==> config.mk <==
export PLATFORM = ihp-sg13g2
export DESIGN_NAME = clause_bin_loader_flat
export DESIGN_NICKNAME = d
export VERILOG_FILES = /design/src/rtl/sat_loader_pkg.sv /design/src/rtl/clause_bin_loader_if.sv /design/src/rtl/lit_counter.sv /design/src/rtl/clause_bin_loader.sv /design/src/flat_wrapper.sv
export SDC_FILE = /design/constraint.sdc
export NUM_CORES = 1
export LEC_CHECK = 0
export BUFFER_PORTS_ARGS = -buffer_cell sg13g2_buf_2
export CAP_MARGIN = 20
export CORE_AREA = 17 17 98 161
export CTS_CLUSTER_SIZE = 8
export DETAILED_ROUTE_END_ITERATION = 7
export DIE_AREA = 0 0 115 178
export GPL_ROUTABILITY_DRIVEN = 1
export PLACE_DENSITY = 0.84
export SYNTH_ARGS = -nofsm -noshare
export SYNTH_HDL_FRONTEND = slang
export SYNTH_SLANG_ARGS = --single-unit
==> constraint.sdc <==
create_clock -name clk -period 4.1 [get_ports clk]
set_clock_uncertainty 0.2 [all_clocks]
set_input_delay 0.205 -clock clk [delete_from_list [all_inputs] [get_ports clk]]
set_output_delay 0.205 -clock clk [all_outputs]
set_load 0.1 [all_outputs]
==> src/rtl/sat_loader_pkg.sv <==
// Shared types and helpers for the clause array loader: FSM states, literal codes
// and the saturating literal-count function.
package sat_loader_pkg;

  typedef enum logic [2:0] {
    ST_IDLE,
    ST_LOAD,
    ST_RD_ISSUE,
    ST_RD_HOLD,
    ST_DONE
  } state_e;

  localparam logic [1:0] LIT_NONE = 2'b00;
  localparam logic [1:0] LIT_POS  = 2'b01;
  localparam logic [1:0] LIT_NEG  = 2'b10;
  localparam logic [1:0] LIT_BAD  = 2'b11;

  // Clamp a literal count to the largest value a w-bit length field can hold.
  function automatic int unsigned sat_count(input int unsigned n, input int unsigned w);
    int unsigned lim;
    lim = (32'd1 << w) - 32'd1;
    return (n > lim) ? lim : n;
  endfunction

endpackage

==> src/rtl/clause_bin_loader_if.sv <==
// Bus bundle between the loader, its input/output streams and the clause array rows.
// master: the loader; slave: the stream source/sink and the array.
interface clause_bin_loader_if #(
  parameter int unsigned NUM_VARS    = 8,
  parameter int unsigned NUM_CLAUSES = 8,
  parameter int unsigned WIDTH_C_LEN = 4
);
  logic                               in_valid_i;
  logic                               in_ready_o;
  logic [NUM_VARS*2-1:0]              in_clause_i;
  logic [NUM_CLAUSES-1:0]             wr_o;
  logic [NUM_CLAUSES-1:0]             rd_o;
  logic [NUM_VARS*2-1:0]              clause_o;
  logic [WIDTH_C_LEN-1:0]             clause_len_o;
  logic [NUM_VARS*2-1:0]              clause_i;
  logic [WIDTH_C_LEN*NUM_CLAUSES-1:0] clause_len_i;
  logic                               out_valid_o;
  logic                               out_ready_i;
  logic [NUM_VARS*2-1:0]              out_clause_o;
  logic [WIDTH_C_LEN-1:0]             out_len_o;

  modport master (
    input  in_valid_i, in_clause_i, clause_i, clause_len_i, out_ready_i,
    output in_ready_o, wr_o, rd_o, clause_o, clause_len_o, out_valid_o, out_clause_o, out_len_o
  );

  modport slave (
    output in_valid_i, in_clause_i, clause_i, clause_len_i, out_ready_i,
    input  in_ready_o, wr_o, rd_o, clause_o, clause_len_o, out_valid_o, out_clause_o, out_len_o
  );
endinterface

==> src/rtl/lit_counter.sv <==
// Combinational literal count over NUM_VARS 2-bit fields, saturated to WIDTH_C_LEN bits,
// plus the illegal-code / empty / saturated flags used by the beat checker.
module lit_counter
  import sat_loader_pkg::*;
#(
  parameter int unsigned NUM_VARS    = 8,
  parameter int unsigned WIDTH_C_LEN = 4
) (
  input  logic [NUM_VARS*2-1:0]  clause,
  output logic [WIDTH_C_LEN-1:0] len_c,
  output logic                   bad_c,
  output logic                   zero_c,
  output logic                   sat_c
);
  int unsigned n;

  always_comb begin
    n     = 0;
    bad_c = 1'b0;
    for (int i = 0; i < int'(NUM_VARS); i++) begin
      if (clause[2*i +: 2] != LIT_NONE) n = n + 1;
      if (clause[2*i +: 2] == LIT_BAD)  bad_c = 1'b1;
    end
    len_c  = WIDTH_C_LEN'(sat_count(n, WIDTH_C_LEN));
    zero_c = (n == 0);
    sat_c  = (n > sat_count(n, WIDTH_C_LEN));
  end
endmodule

==> src/rtl/clause_bin_loader.sv <==
// Load/readback sequencer for the clause array rows.
// Optional beat checker (sticky err_o) enabled by `define CLAUSE_BIN_LOADER_CHECK_EN.
module clause_bin_loader
  import sat_loader_pkg::*;
#(
  parameter int unsigned NUM_VARS    = 8,
  parameter int unsigned NUM_CLAUSES = 8,
  parameter int unsigned WIDTH_C_LEN = 4,
  parameter int unsigned WIDTH_IDX   = 4
) (
  input  logic                 clk,
  input  logic                 rst,
  input  logic                 start_load_i,
  input  logic                 start_rd_i,
  input  logic [WIDTH_IDX-1:0] num_clauses_i,
  clause_bin_loader_if.master  bus,
  output logic                 busy_o,
  output logic                 done_o
`ifdef CLAUSE_BIN_LOADER_CHECK_EN
  ,
  output logic                 err_o
`endif
);
  localparam int unsigned CW = NUM_VARS * 2;
  localparam logic [WIDTH_IDX-1:0] MAX_CNT = WIDTH_IDX'(NUM_CLAUSES);

  state_e                 state, state_nxt;
  logic [WIDTH_IDX-1:0]   idx, idx_nxt, cnt, cnt_nxt;
  logic [NUM_CLAUSES-1:0] wr_q, wr_nxt;
  logic [CW-1:0]          clause_q, clause_nxt, out_clause_q, out_clause_nxt;
  logic [WIDTH_C_LEN-1:0] len_q, len_nxt, out_len_q, out_len_nxt;
  logic [WIDTH_C_LEN-1:0] lit_len_c, row_len_c;
  logic                   out_valid_q, out_valid_nxt, busy_q, done_q;
  logic                   accept_c, is_last_c, lit_bad_c, lit_zero_c, lit_sat_c;

  lit_counter #(.NUM_VARS(NUM_VARS), .WIDTH_C_LEN(WIDTH_C_LEN)) u_lit (
    .clause (bus.in_clause_i),
    .len_c  (lit_len_c),
    .bad_c  (lit_bad_c),
    .zero_c (lit_zero_c),
    .sat_c  (lit_sat_c)
  );

  assign accept_c = (state == ST_LOAD) && (cnt != '0) && bus.in_valid_i;
  assign is_last_c = (idx == cnt - WIDTH_IDX'(1));

  // Length slice of the currently selected row.
  always_comb begin
    row_len_c = '0;
    for (int r = 0; r < int'(NUM_CLAUSES); r++) begin
      if (idx == WIDTH_IDX'(r)) row_len_c = bus.clause_len_i[r*WIDTH_C_LEN +: WIDTH_C_LEN];
    end
  end

  always_comb begin
    state_nxt      = state;
    idx_nxt        = idx;
    cnt_nxt        = cnt;
    wr_nxt         = '0;
    clause_nxt     = clause_q;
    len_nxt        = len_q;
    out_valid_nxt  = 1'b0;
    out_clause_nxt = out_clause_q;
    out_len_nxt    = out_len_q;
    unique case (state)
      ST_IDLE: begin
        if (start_load_i || start_rd_i) begin
          state_nxt = start_load_i ? ST_LOAD : ST_RD_ISSUE;
          cnt_nxt   = (num_clauses_i > MAX_CNT) ? MAX_CNT : num_clauses_i;
          idx_nxt   = '0;
        end
      end
      ST_LOAD: begin
        if (cnt == '0) begin
          state_nxt = ST_DONE;
        end else if (accept_c) begin
          wr_nxt     = NUM_CLAUSES'(1) << idx;
          clause_nxt = bus.in_clause_i;
          len_nxt    = lit_len_c;
          if (is_last_c) begin
            state_nxt = ST_DONE;
            idx_nxt   = '0;
          end else begin
            idx_nxt = idx + WIDTH_IDX'(1);
          end
        end
      end
      ST_RD_ISSUE: begin
        if (cnt == '0) begin
          state_nxt = ST_DONE;
        end else begin
          out_clause_nxt = bus.clause_i;
          out_len_nxt    = row_len_c;
          out_valid_nxt  = 1'b1;
          state_nxt      = ST_RD_HOLD;
        end
      end
      ST_RD_HOLD: begin
        out_valid_nxt = 1'b1;
        if (bus.out_ready_i) begin
          out_valid_nxt = 1'b0;
          if (is_last_c) begin
            state_nxt = ST_DONE;
            idx_nxt   = '0;
          end else begin
            state_nxt = ST_RD_ISSUE;
            idx_nxt   = idx + WIDTH_IDX'(1);
          end
        end
      end
      ST_DONE: state_nxt = ST_IDLE;
      default: state_nxt = ST_IDLE;
    endcase
  end

  always_ff @(posedge clk or posedge rst) begin
    if (rst) begin
      state        <= ST_IDLE;
      idx          <= '0;
      cnt          <= '0;
      wr_q         <= '0;
      clause_q     <= '0;
      len_q        <= '0;
      out_valid_q  <= 1'b0;
      out_clause_q <= '0;
      out_len_q    <= '0;
      busy_q       <= 1'b0;
      done_q       <= 1'b0;
    end else begin
      state        <= state_nxt;
      idx          <= idx_nxt;
      cnt          <= cnt_nxt;
      wr_q         <= wr_nxt;
      clause_q     <= clause_nxt;
      len_q        <= len_nxt;
      out_valid_q  <= out_valid_nxt;
      out_clause_q <= out_clause_nxt;
      out_len_q    <= out_len_nxt;
      busy_q       <= (state_nxt != ST_IDLE);
      done_q       <= (state == ST_DONE);
    end
  end

  // Row select is decoded from registered state so the array answers within the issue cycle.
  assign bus.rd_o         = (state == ST_RD_ISSUE && cnt != '0) ? (NUM_CLAUSES'(1) << idx) : '0;
  assign bus.in_ready_o   = (state == ST_LOAD);
  assign bus.wr_o         = wr_q;
  assign bus.clause_o     = clause_q;
  assign bus.clause_len_o = len_q;
  assign bus.out_valid_o  = out_valid_q;
  assign bus.out_clause_o = out_clause_q;
  assign bus.out_len_o    = out_len_q;
  assign busy_o           = busy_q;
  assign done_o           = done_q;

`ifdef CLAUSE_BIN_LOADER_CHECK_EN
  logic err_q;

  // Sticky flag for illegal, empty or saturating beats; the beat is written regardless.
  always_ff @(posedge clk or posedge rst) begin
    if (rst) begin
      err_q <= 1'b0;
    end else if (state == ST_IDLE && start_load_i) begin
      err_q <= 1'b0;
    end else if (accept_c && (lit_bad_c || lit_zero_c || lit_sat_c)) begin
      err_q <= 1'b1;
    end
  end

  assign err_o = err_q;
`else
  logic unused_lit_flags;
  assign unused_lit_flags = lit_bad_c | lit_zero_c | lit_sat_c;
`endif
endmodule

==> src/flat_wrapper.sv <==
// flat-port wrapper written by rule: the top's interface ports become plain ports
module clause_bin_loader_flat import sat_loader_pkg::*;
#(
  parameter int unsigned NUM_VARS    = 8,
  parameter int unsigned NUM_CLAUSES = 8,
  parameter int unsigned WIDTH_C_LEN = 4,
  parameter int unsigned WIDTH_IDX   = 4
)
  (clk, rst, start_load_i, start_rd_i, num_clauses_i, busy_o, done_o, bus_in_valid_i, bus_in_clause_i, bus_clause_i, bus_clause_len_i, bus_out_ready_i, bus_in_ready_o, bus_wr_o, bus_rd_o, bus_clause_o, bus_clause_len_o, bus_out_valid_o, bus_out_clause_o, bus_out_len_o);
  clause_bin_loader_if #(.NUM_VARS(NUM_VARS), .NUM_CLAUSES(NUM_CLAUSES), .WIDTH_C_LEN(WIDTH_C_LEN)) bus_i ();
  input  logic clk;
  input  logic rst;
  input  logic start_load_i;
  input  logic start_rd_i;
  input  logic [WIDTH_IDX-1:0] num_clauses_i;
  output logic busy_o;
  output logic done_o;
  input wire logic [$bits(bus_i.in_valid_i)-1:0] bus_in_valid_i;
  input wire logic [$bits(bus_i.in_clause_i)-1:0] bus_in_clause_i;
  input wire logic [$bits(bus_i.clause_i)-1:0] bus_clause_i;
  input wire logic [$bits(bus_i.clause_len_i)-1:0] bus_clause_len_i;
  input wire logic [$bits(bus_i.out_ready_i)-1:0] bus_out_ready_i;
  output wire logic [$bits(bus_i.in_ready_o)-1:0] bus_in_ready_o;
  output wire logic [$bits(bus_i.wr_o)-1:0] bus_wr_o;
  output wire logic [$bits(bus_i.rd_o)-1:0] bus_rd_o;
  output wire logic [$bits(bus_i.clause_o)-1:0] bus_clause_o;
  output wire logic [$bits(bus_i.clause_len_o)-1:0] bus_clause_len_o;
  output wire logic [$bits(bus_i.out_valid_o)-1:0] bus_out_valid_o;
  output wire logic [$bits(bus_i.out_clause_o)-1:0] bus_out_clause_o;
  output wire logic [$bits(bus_i.out_len_o)-1:0] bus_out_len_o;
  assign bus_i.in_valid_i = bus_in_valid_i;
  assign bus_i.in_clause_i = bus_in_clause_i;
  assign bus_i.clause_i = bus_clause_i;
  assign bus_i.clause_len_i = bus_clause_len_i;
  assign bus_i.out_ready_i = bus_out_ready_i;
  assign bus_in_ready_o = bus_i.in_ready_o;
  assign bus_wr_o = bus_i.wr_o;
  assign bus_rd_o = bus_i.rd_o;
  assign bus_clause_o = bus_i.clause_o;
  assign bus_clause_len_o = bus_i.clause_len_o;
  assign bus_out_valid_o = bus_i.out_valid_o;
  assign bus_out_clause_o = bus_i.out_clause_o;
  assign bus_out_len_o = bus_i.out_len_o;
  clause_bin_loader #(.NUM_VARS(NUM_VARS), .NUM_CLAUSES(NUM_CLAUSES), .WIDTH_C_LEN(WIDTH_C_LEN), .WIDTH_IDX(WIDTH_IDX)) u_core (.clk(clk), .rst(rst), .start_load_i(start_load_i), .start_rd_i(start_rd_i), .num_clauses_i(num_clauses_i), .bus(bus_i), .busy_o(busy_o), .done_o(done_o));
endmodule
Yosys cells after proc, flatten, opt, wreduce, memory -nomap -nowiden
Cells that the tools add are included.

storage, ports and cells
  register bits = 62
  bits of input ports = 74
  output and inout bits = 60

operators by class
  $add $sub $neg = 9
  magnitude comparators = 2
  eq/ne operators = 16
  shift-type cells = 1
  muxes and demuxes = 40
  bitwise gates (word level) = 1
  reduce and logical (&&, ||, !) cells = 22

operator list
  kind                     count
  $add A32 B1 Y32 const B  7
  $mux W32                 7
  $mux W4                  15
  $gt A32 B4 Y1 const B    1
  $mux W8                  4
  $mux W3                  7
  $eq A4 B3 Y1 const B     4
  $reduce_bool A2 Y1       8
  $pmux W3 S4              1
  $pmux W4 S3              1
  $eq A4 B2 Y1 const B     2
  $logic_not A4 Y1         2
  $shl A1 B4 Y8 const A    1
  $eq A3 B2 Y1 const B     2
  $reduce_bool A3 Y1       2
  $reduce_and A5 Y1        1
  $add A4 B1 Y4 const B    1
  $eq A4 B1 Y1 const B     1
  $eq A4 B4 Y1             1
  $gt A4 B4 Y1 const B     1
  $ne A2 B1 Y1 const B     2
  $ne A2 B2 Y1 const B     2
  $reduce_and A2 Y1        2
  $reduce_bool A4 Y1       1
  other kinds (11)         15

Logic depth before layout (Yosys ltp)
Gate-level depths: netlist of run 1.

  depth after elaboration = 18
  depth in mapped cells = 8
  mapped depth without buffers = 6

Cells and area by module
A second synthesis of run 1 with hierarchy kept.

second synthesis, totals
  cell total of the unflattened synthesis = 365
  area, all modules = 6436.8 µm²

by module, submodules not included
  module             instances  cells an instance  area an instance (µm²)
  clause_bin_loader  1          274                5533.5
  lit_counter        1          91                 903.3

Least setup slack after synthesis of run 1
No wires, ideal clock.

  path kind = reg-to-output
  start = register u_core.state[1]
  end = output bus_rd_o[4]
  arrival time = 1.651 ns
  data required time = 3.695 ns
  path slack = 2.044 ns
  stages on the path, launching flop included = 6
  buffers on the path = 1
  cells stage by stage = dfrbpq_1 buf_1 nand2b_1 nor3_2 nand2_1 nor3_1

between the ends
  cells in the longest elaborated chain, start to end = 3

ends and longest elaborated chain
  what                      line                      RTL
  start: declaration        clause_bin_loader.sv:27   state_e state, state_nxt;
  start signal: assignment  clause_bin_loader.sv:130  state <= state_nxt;
  $eq A3 B2 Y1              clause_bin_loader.sv:145  assign bus.rd_o = (state == ST_RD_ISSUE && cnt != '0) ? (NUM_CLAUSES'(1) << idx) : '0;
  $logic_and A1 B1 Y1       clause_bin_loader.sv:145
  $mux W8                   clause_bin_loader.sv:145
  end: declaration          flat_wrapper.sv:25        output wire logic [$bits(bus_i.rd_o)-1:0] bus_rd_o;

Every way passes these cells.

Worst setup path after layout of run 1
  start = register u_core.idx[2]
  end = output bus_rd_o[4]

between the ends
  cells in the longest elaborated chain, start to end = 2

ends and longest elaborated chain
  what                      line                      RTL
  start: declaration        clause_bin_loader.sv:28   logic [WIDTH_IDX-1:0] idx, idx_nxt, cnt, cnt_nxt;
  start signal: assignment  clause_bin_loader.sv:131  idx <= idx_nxt;
  $shl A1 B4 Y8             clause_bin_loader.sv:145
  $mux W8                   clause_bin_loader.sv:145

Every way passes these cells.

==> results.txt, run 1 <==
CP Capture Type: primary output
post-DR vias/cell: 6.42
max_slew headroom: 84.5%
Port Buffers: 133
CP max stage delay: 250 ps
CTS HTree Levels: 4
Filler cells: 432
fraction of layout instances using a drive strength above 1: 29.1%
Total Wirelength: 17,400 um
die width: 115 um
Initial Utilization: 53.9%
core area: 11,300 um^2
CTS root buf: buf_8
CTS tree: built
main area contributors after synthesis: dfrbpq_1 (50%), mux2_1 (10%), nor2_1 (4.7%)
worst hold margin: 18.2 ps
Unique masters post-synth: 34
CTS sink cnt: 62
Fin. Hold Viols: 0
Die ar.: 20,500 um^2
routed via count: 3,527
max-fanout violation count: 1
wire per inst: 31.7 um
top-count cell post-synth: dfrbpq_1
flops & latches, synth: 62
Hold Path Origin: bus_in_valid_i
row count: 37
CP Data Arrival Time: 1530 ps
RSZ-0062 raised after global routing: no
Avg Synthesized Cell Area: 17.5 um^2
CP Launch Point: u_core.idx[2]
Routed Antenna Nets: 0
cell accounting for the most synthesized area: dfrbpq_1
routability cong.: 0.501
worst r2r src: u_core.state[0]
xor/xnor share of the synthesized area: 2.63%
largest net degree at the start of global routing: 17
max-slew violation count: 0
initial drt markers: 370
initial antenna violation count: 0
Num CTS Buffers: 17
Worst path slowest cell: buf_2
Slew @ Worst Pin: 389 ps
Post-Syn Area: 6080 um^2
Overall Global Routing Usage: 11.8%
Final min period: 1930 ps
Max-Cap Viols: 0
clock transition at the registers of the reported paths: 30 ps
Top Ports: 134
worst min path class: in2reg
Lkg Pwr: 244 nW
fin nets: 623
Crit Path Class: reg2out
Routed Metal3 length: 5680 um
outcome: finished with violations
num tapcells: 0
global-route wire length before repair: 25,400 um
Post-Syn Instances: 347
Layout Area Growth over Synthesis: 44.0%
drt pass-1 iters: 4
compound-cell area share of the yosys netlist: 10.1%
family with the most delay on the worst path: buffers and inverters
# setup viols final: 0
Final Core Density: 77.6%
P per Cell Area: 413 nW/um^2
Buf/Inv on CP: 3
WL Metal4: 1060 um
crit-path cells: buf_1 > inv_1 > nor2_1 > nand2_1 > nor3_1 > buf_2
Final period util: 47.2%
failing checks: fanout limit
vias in the first global route: 3,337
Setup Buffers After CTS: 0
worst-skew pair later-pin latency: 290 ps
Power, Total: 3.61 mW
simple-gate share of the synthesized area: 20.8%
proportion of synthesized area in mux cells: 12.7%
# diodes: 0
critical path peak fanout: 7
Worst EP required: 3690 ps
Synth top cells by count: dfrbpq_1 (62), nor2_1 (39), mux2_1 (35), a21oi_1 (25), nand2_1 (25)
largest family of logic cells by synthesized area: simple AND/OR/NAND/NOR gates
gr ovfl total: 0
Final TNS setup: 0 ps
Residual DRC: 0
Synth top area share: 50.0%
detailed-placement wirelength estimate: 11,500 um
Synthesis Warnings: 1
top_reg_cell synth: dfrbpq_1
Worst setup SP type: flop
Die H: 178 um
Synthesized Nets: 421
Max Fclk: 0.517 GHz
Worst VDD drop: 4270 uV
Longest Clk Path Bufs: 2
WL Metal2: 10,700 um
register area share after synthesis: 50.0%
==> per-stage QoR <==
stage,cell area [um^2],setup slack [ps],instances
CTS,8750,2170,549
floorplan,6080,2040,347
finish,8750,2170,549
detailed placement,7310,2440,488
global route,8750,2040,549
global placement,7310,2500,488
==> state kept, by name (all words and copies together) (netlist names), 3 cells and up <==
register                 count
u_core.bus.out_clause_o     16
u_core.cnt                   4
u_core.bus.clause_o         16
u_core.idx                   4
u_core.bus.wr_o              8
u_core.bus.out_len_o         4
u_core.state                 3
u_core.bus.clause_len_o      4
==> what timing repair did <==
| item | CTS | global route |
|---|---|---|
| hold buffers | 42 | 0 |
| endpoints found under the hold margin | 39 | 0 |
| resized for setup | 0 | 0 |
| setup endpoints to repair | 0 | 0 |
==> metal layers <==
layer,part of all wire [%],GRT usage [%],vias to the layer above
Metal4,6.1,0.633,4
Metal1,-,-,1673
Metal5,0.17,0,-
Metal3,33,13.4,173
Metal2,61,35.4,1677
==> kinds of logic after synthesis <==
family                    count (synthesis)
buffers and inverters                    29
and+or+nand+nor                         143
muxes                                    40
DFF                                      62
xor gates and xnor gates                 11
AOI/OAI and AO/OA                        62
==> final timing paths <==
| path | slack, ps | cells past startpoint | endpoint |
|---|---|---|---|
| worst max-delay path | 2170 | 6 | bus_rd_o[4] |
| worst min-delay path | 20 | 4 | u_core.state[0] |
| worst max register to register | 2400 | 7 | u_core.bus.clause_len_o[2] |
| worst min register to register | 100 | 2 | u_core.bus.out_len_o[2] |
| max in group asynchronous | 3020 | 5 | u_core.bus.clause_o[4] |
| min in group asynchronous | 150 | 3 | u_core.bus.clause_o[13] |
==> worst reg2reg max path, stage by stage (launching register included) <==
cell and delay (ps):
dfrbpq_1 240, nand2b_1 180, nor3_1 180, and2_1 160, buf_1 190, buf_1 220
nor2_1 80, a221oi_1 100
==> cells in the final DEF (no fill, tap or decap), types with 3 or more instances in the layout <==
cell / netlist / final
xnor2_1: 10 / 10
nand2b_1: 15 / 15
dlygate4sd3_1: 0 / 42
dfrbpq_1: 62 / 62
a221oi_1: 7 / 7
mux2_1: 35 / 35
nor2_1: 39 / 39
nor4_1: 4 / 4
mux2_2: 3 / 3
a21oi_1: 25 / 25
nor3_1: 10 / 10
nor2b_1: 3 / 3
a22oi_1: 7 / 7
inv_1: 9 / 11
buf_16: 0 / 16
or2_1: 8 / 8
buf_1: 12 / 28
nand3_1: 11 / 11
and2_1: 10 / 10
buf_2: 4 / 133
o21ai_1: 22 / 22
nor2_2: 3 / 3
nand4_1: 4 / 4
nand2_1: 25 / 25
==> layout make-up <==
class	count	area, um^2	share of cell area (%)
flip-flops and latches	62	3040	34.7
multi-input cells	256	2810	32.1
repair buffers	203	2100	23.9
clock buffers	17	749	8.56
inverters	9	49.0	0.560
clock inverters	2	10.9	0.124
==> power breakdown <==
part | internal (mW) | switching [mW]
Combinational | 0.418 | 1.11
Sequential | 1.16 | 0.112
Clock | 0.584 | 0.228
Total | 2.17 | 1.45
Power figures use the tool's default switching activity.
==> inputs of run 2 (changes only) <==
Settings changed: CORE_AREA 17 17 98 161 to 17 17 101 166, DIE_AREA 0 0 115 178 to 0 0 118 183, PLACE_DENSITY 0.84 to 0.78.
Clock period 4.1 ns to 1.9 ns, I/O delays scaled along.
==> run 2 against run 1 <==
Compared with the run above: the run still ends with fanout limit unresolved; largest power group unchanged; clock-buffer cell count unchanged; highest routed layer unchanged; flip-flop and latch count unchanged; design area increased by 5.1%; largest cell class unchanged.
==> results.txt, run 2 (synthesized netlist as in run 1, its figures left out) <==
hold path endpoint: u_core.bus.out_len_o[1]
Worst Hold Depth: 6
Final min period: 1800 ps
Port Buffers: 133
Num CTS Buffers: 17
Routed Antenna Nets: 0
Hold Path Origin: bus_clause_len_i[5]
CTS HTree Levels: 4
Longest Clk Path Bufs: 2
drt pass-1 iters: 5
Filler cells: 450
P per Cell Area: 871 nW/um^2
Die ar.: 21,600 um^2
Max Fclk: 0.557 GHz
CTS sink cnt: 62
Residual DRC: 0
Worst VDD drop: 30,500 uV
Lkg Pwr: 274 nW
core area: 12,000 um^2
Max-Cap Viols: 0
max-slew violation count: 0
routability cong.: 0.504
initial antenna violation count: 0
worst min path class: in2reg
Overall Global Routing Usage: 11.5%
routed via count: 3,700
num tapcells: 0
Worst setup SP type: flop
clock transition at the registers of the reported paths: 30 ps
Crit Path Class: reg2reg
global-route wire length before repair: 26,700 um
Fin. Hold Viols: 0
Final TNS setup: 0 ps
CTS tree: built
post-DR vias/cell: 6.41
row count: 38
detailed-placement wirelength estimate: 11,600 um
Final Core Density: 76.7%
# diodes: 0
worst-skew pair later-pin latency: 290 ps
gr ovfl total: 0
initial drt markers: 364
Slew @ Worst Pin: 372 ps
Initial Utilization: 50.7%
max_slew headroom: 85.2%
vias in the first global route: 3,466
commonest cells after routing, fill and taps aside: buf_2 (135), dlygate4sd3_1 (64), dfrbpq_1 (60)
RSZ-0062 raised after global routing: no
wire per inst: 31.3 um
outcome: finished with violations
CTS root buf: buf_8
Top Ports: 134
fin nets: 651
Total Wirelength: 18,100 um
worst r2r src: u_core.idx[2]
critical path peak fanout: 6
R2R Setup Slk: 100 ps
Die H: 183 um
Worst R2R End: u_core.state[1]
failing checks: fanout limit
CP Capture Type: flop
cell count of the worst reg-to-reg path: 8
commonest non-fill, non-tap cell in the layout: buf_2
max-fanout violation count: 1
Layout Area Growth over Synthesis: 51.3%
CP Data Arrival Time: 1760 ps
die width: 118 um
Final period util: 94.5%
Power, Total: 8.01 mW
fraction of layout instances using a drive strength above 1: 29.1%
largest net degree at the start of global routing: 17
# setup viols final: 0
Worst EP required: 1860 ps
==> run 2: cell types whose count changed in the layout (fill, tap and decap cells not counted) <==
cell,previous run,this run
nor3_2,1,3
nand2_1,25,24
nor3_1,10,8
buf_1,28,31
dfrbpq_2,0,2
dfrbpq_1,62,60
buf_8,1,2
dlygate4sd3_1,42,64
buf_2,133,135
nand2_2,0,1
==> run 2: worst max-delay path by stage <==
stage / start / endpoint / slack, ps / cells after the start
2_1_floorplan: u_core.state[1] / bus_rd_o[5] / 250 / 5
3_3_place_gp: u_core.cnt[1] / u_core.bus.clause_o[0] / 360 / 5
3_5_place_dp: u_core.cnt[1] / u_core.bus.clause_o[13] / 320 / 5
4_1_cts: u_core.idx[2] / u_core.state[1] / 30 / 8
5_1_grt: u_core.idx[1] / u_core.bus.out_len_o[2] / 2 / 8
6_report: u_core.idx[2] / u_core.state[1] / 100 / 8
==> run 2: critical path, cell delays in order (launching register included) <==
cell and delay [ps]:
dfrbpq_2 220, xnor2_1 130, and4_1 180, o21ai_1 90, a21o_1 170, buf_8 100, o21ai_1 90, a221oi_1 80
dlygate4sd3_1 410
==> run 2: per-layer routing <==
layer / track usage (%) / wire length [um]
Metal2: 33.6 / 10300
Metal3: 13.9 / 6480
Metal4: 0.824 / 1290
Metal5: 0 / 16
==> run 2: area by class of cell <==
| class | instances | area (um^2) | share of cell area, % |
|---|---|---|---|
| inverters | 9 | 49.0 | 0.533 |
| flip-flops and latches | 62 | 3040 | 33.1 |
| clock inverters | 2 | 10.9 | 0.118 |
| clock buffers | 17 | 749 | 8.15 |
| repair buffers | 231 | 2520 | 27.4 |
| multi-input cells | 256 | 2830 | 30.8 |
==> run 2: what timing repair did <==
item,4_1_cts,5_1_grt
endpoints found under the hold margin,55,0
setup buffers,0,2
resized for setup,0,6
setup endpoints to repair,0,7
hold buffers,64,0
==> run 2: stage by stage <==
stage	cells	instance area (um^2)	setup WS, ps	hold slack, ps
after detailed placement	492	7350	325	80.3
after floorplan	347	6090	246	3.90
after global routing	577	9200	1.71	30.6
final	577	9200	104	33.4
after CTS	575	9160	33.5	8.11
after global placement	492	7350	364	75.6
==> run 2: power by group <==
group	switching [mW]	internal (mW)
registers	0.233	2.51
logic	2.46	1.05
clock network	0.499	1.26
==> inputs of run 3 (changes only) <==
Settings changed: CORE_AREA 17 17 101 166 to 30 30 139 223, CTS_BUF_LIST set to sg13g2_buf_8, DIE_AREA 0 0 118 183 to 0 0 169 253, PLACE_DENSITY 0.78 to 0.5.
==> run 3 against run 2 <==
Compared with the run above: the run still ends with fanout limit unresolved; clock-buffer cell count unchanged; via count down 16%; sequential power about the same; routed wire length down 5.8%; first-iteration DRC count down 68%; largest cell class unchanged.
==> results.txt, run 3 (synthesized netlist as in run 1, its figures left out) <==
outcome: finished with violations
failing checks: fanout limit
layer with the highest usage: Metal2
Max Fclk: 0.568 GHz
WL Metal2: 9460 um
worst-skew pair later-pin latency: 220 ps
fin nets: 637
routed via count: 3,126
WL Metal4: 211 um
CP max stage delay: 390 ps
Initial Utilization: 29.6%
fraction of layout instances using a drive strength above 1: 29.3%
row count: 50
Reg area: 3040 um^2
critical path peak fanout: 6
CTS HTree Levels: 4
post-DR vias/cell: 5.55
Total Wirelength: 17,000 um
vias in the first global route: 3,404
Top Ports: 134
multi-input gate area in the final layout: 2830 um^2
Worst R2R End: u_core.state[1]
# setup viols final: 0
Filler cells: 1,302
Num CTS Buffers: 17
largest net degree at the start of global routing: 17
Worst EP required: 1800 ps
P per Cell Area: 824 nW/um^2
Slew @ Worst Pin: 330 ps
Die ar.: 42,800 um^2
CTS sink cnt: 62
CP Data Arrival Time: 1670 ps
Routed Antenna Nets: 0
gr ovfl total: 0
Power, Total: 7.07 mW
crit-path cells: xnor2_1 > and4_1 > o21ai_1 > a21o_1 > o21ai_1 > a221oi_1 > dlygate4sd3_1
Metal4 usage: 0.155%
Critical Path Most Common Cell: o21ai_1
initial antenna violation count: 0
Worst Hold Depth: 5
Worst setup SP type: flop
Hold Path Origin: bus_clause_len_i[27]
worst min path class: in2reg
Metal3 usage: 8.43%
worst r2r src: u_core.idx[2]
Port Buffers: 133
max_slew headroom: 86.8%
cell count of the worst reg-to-reg path: 7
detailed-placement wirelength estimate: 13,800 um
routability cong.: 0.554
CP Capture Type: flop
Final TNS setup: 0 ps
post-placement setup slack: 268 ps
commonest non-fill, non-tap cell in the layout: buf_2
Fin. Hold Viols: 0
R2R Setup Slk: 140 ps
Overall Global Routing Usage: 5.39%
Max-Cap Viols: 0
max-fanout violation count: 1
clock transition at the registers of the reported paths: 30 ps
initial drt markers: 118
Worst VDD drop: 12,300 uV
RSZ-0062 raised after global routing: no
Die H: 253 um
Layout Area Growth over Synthesis: 41.2%
# diodes: 0
drt pass-1 iters: 4
hold path endpoint: u_core.bus.out_len_o[3]
max-slew violation count: 0
final worst slack: 138 ps
Crit Path Class: reg2reg
Longest Clk Path Bufs: 2
Final period util: 92.7%
Final Cell Area: 8580 um^2
core area: 20,500 um^2
CTS tree: built
commonest cells after routing, fill and taps aside: buf_2 (136), dfrbpq_1 (62), dlygate4sd3_1 (48)
CTS root buf: buf_8
wire per inst: 30.2 um
placed cell area: 7370 um^2
Worst path slowest cell: dlygate4sd3_1
global-route wire length before repair: 25,000 um
Lkg Pwr: 796 nW
Final min period: 1760 ps
die width: 169 um
num tapcells: 0
Routed Metal3 length: 7350 um
Metal2 Use GR: 13.5%
Residual DRC: 0
-- run 3: per-layer routing --
metal   vias up  part of all wire [%]
Metal1     1700                     -
Metal2     1389                    56
Metal3       37                    43
Metal4        0                   1.2
Metal5        -                     0
-- run 3: what timing repair did --
action,CTS,global route
setup buffers,0,1
resized for setup,0,1
hold buffers,48,0
endpoints found under the setup margin,0,9
endpoints found under the hold margin,44,0
-- run 3: power by group --
part	switching, mW	total, mW	internal [mW]
Sequential	0.206	2.72	2.51
Clock	0.367	1.02	0.652
Combinational	2.37	3.33	0.959
Total	2.94	7.07	4.12
-- run 3: cell type report --
class,instances,share of cell area [%]
timing repair buffer,217,26.3
multi-input combinational,256,32.9
inverter,9,0.571
sequential,62,35.4
clock buffer,17,4.67
clock inverter,2,0.127
-- run 3: worst max path at each step --
stage	slack, ps	from	endpoint	cells past startpoint
6_report	140	u_core.idx[2]	u_core.state[1]	7
5_1_grt	20	u_core.idx[0]	u_core.state[1]	8
4_1_cts	110	u_core.cnt[1]	bus_rd_o[0]	5
3_5_place_dp	270	u_core.cnt[1]	u_core.bus.out_clause_o[13]	5
3_3_place_gp	340	u_core.cnt[1]	u_core.bus.out_len_o[3]	6
2_1_floorplan	250	u_core.state[1]	bus_rd_o[5]	5
-- run 3: through the flow --
step / hold slack (ps) / utilization (%) / instances
2_1_floorplan: 3.90 / - / 347
3_3_place_gp: 74.3 / 36.0 / 495
3_5_place_dp: 74.7 / 36.0 / 495
4_1_cts: 8.08 / 41.8 / 562
5_1_grt: 14.4 / 41.8 / 563
6_report: 15.7 / 41.8 / 563
-- run 3: critical path, delay by kind of cell, from the launching register on --
| family | cells | cell delay, ps |
|---|---|---|
| xor gates and xnor gates | 1 | 160 |
| and+or+nand+nor | 1 | 190 |
| DFF | 1 | 260 |
| AOI/OAI and AO/OA | 4 | 440 |
| buffers and inverters | 1 | 390 |
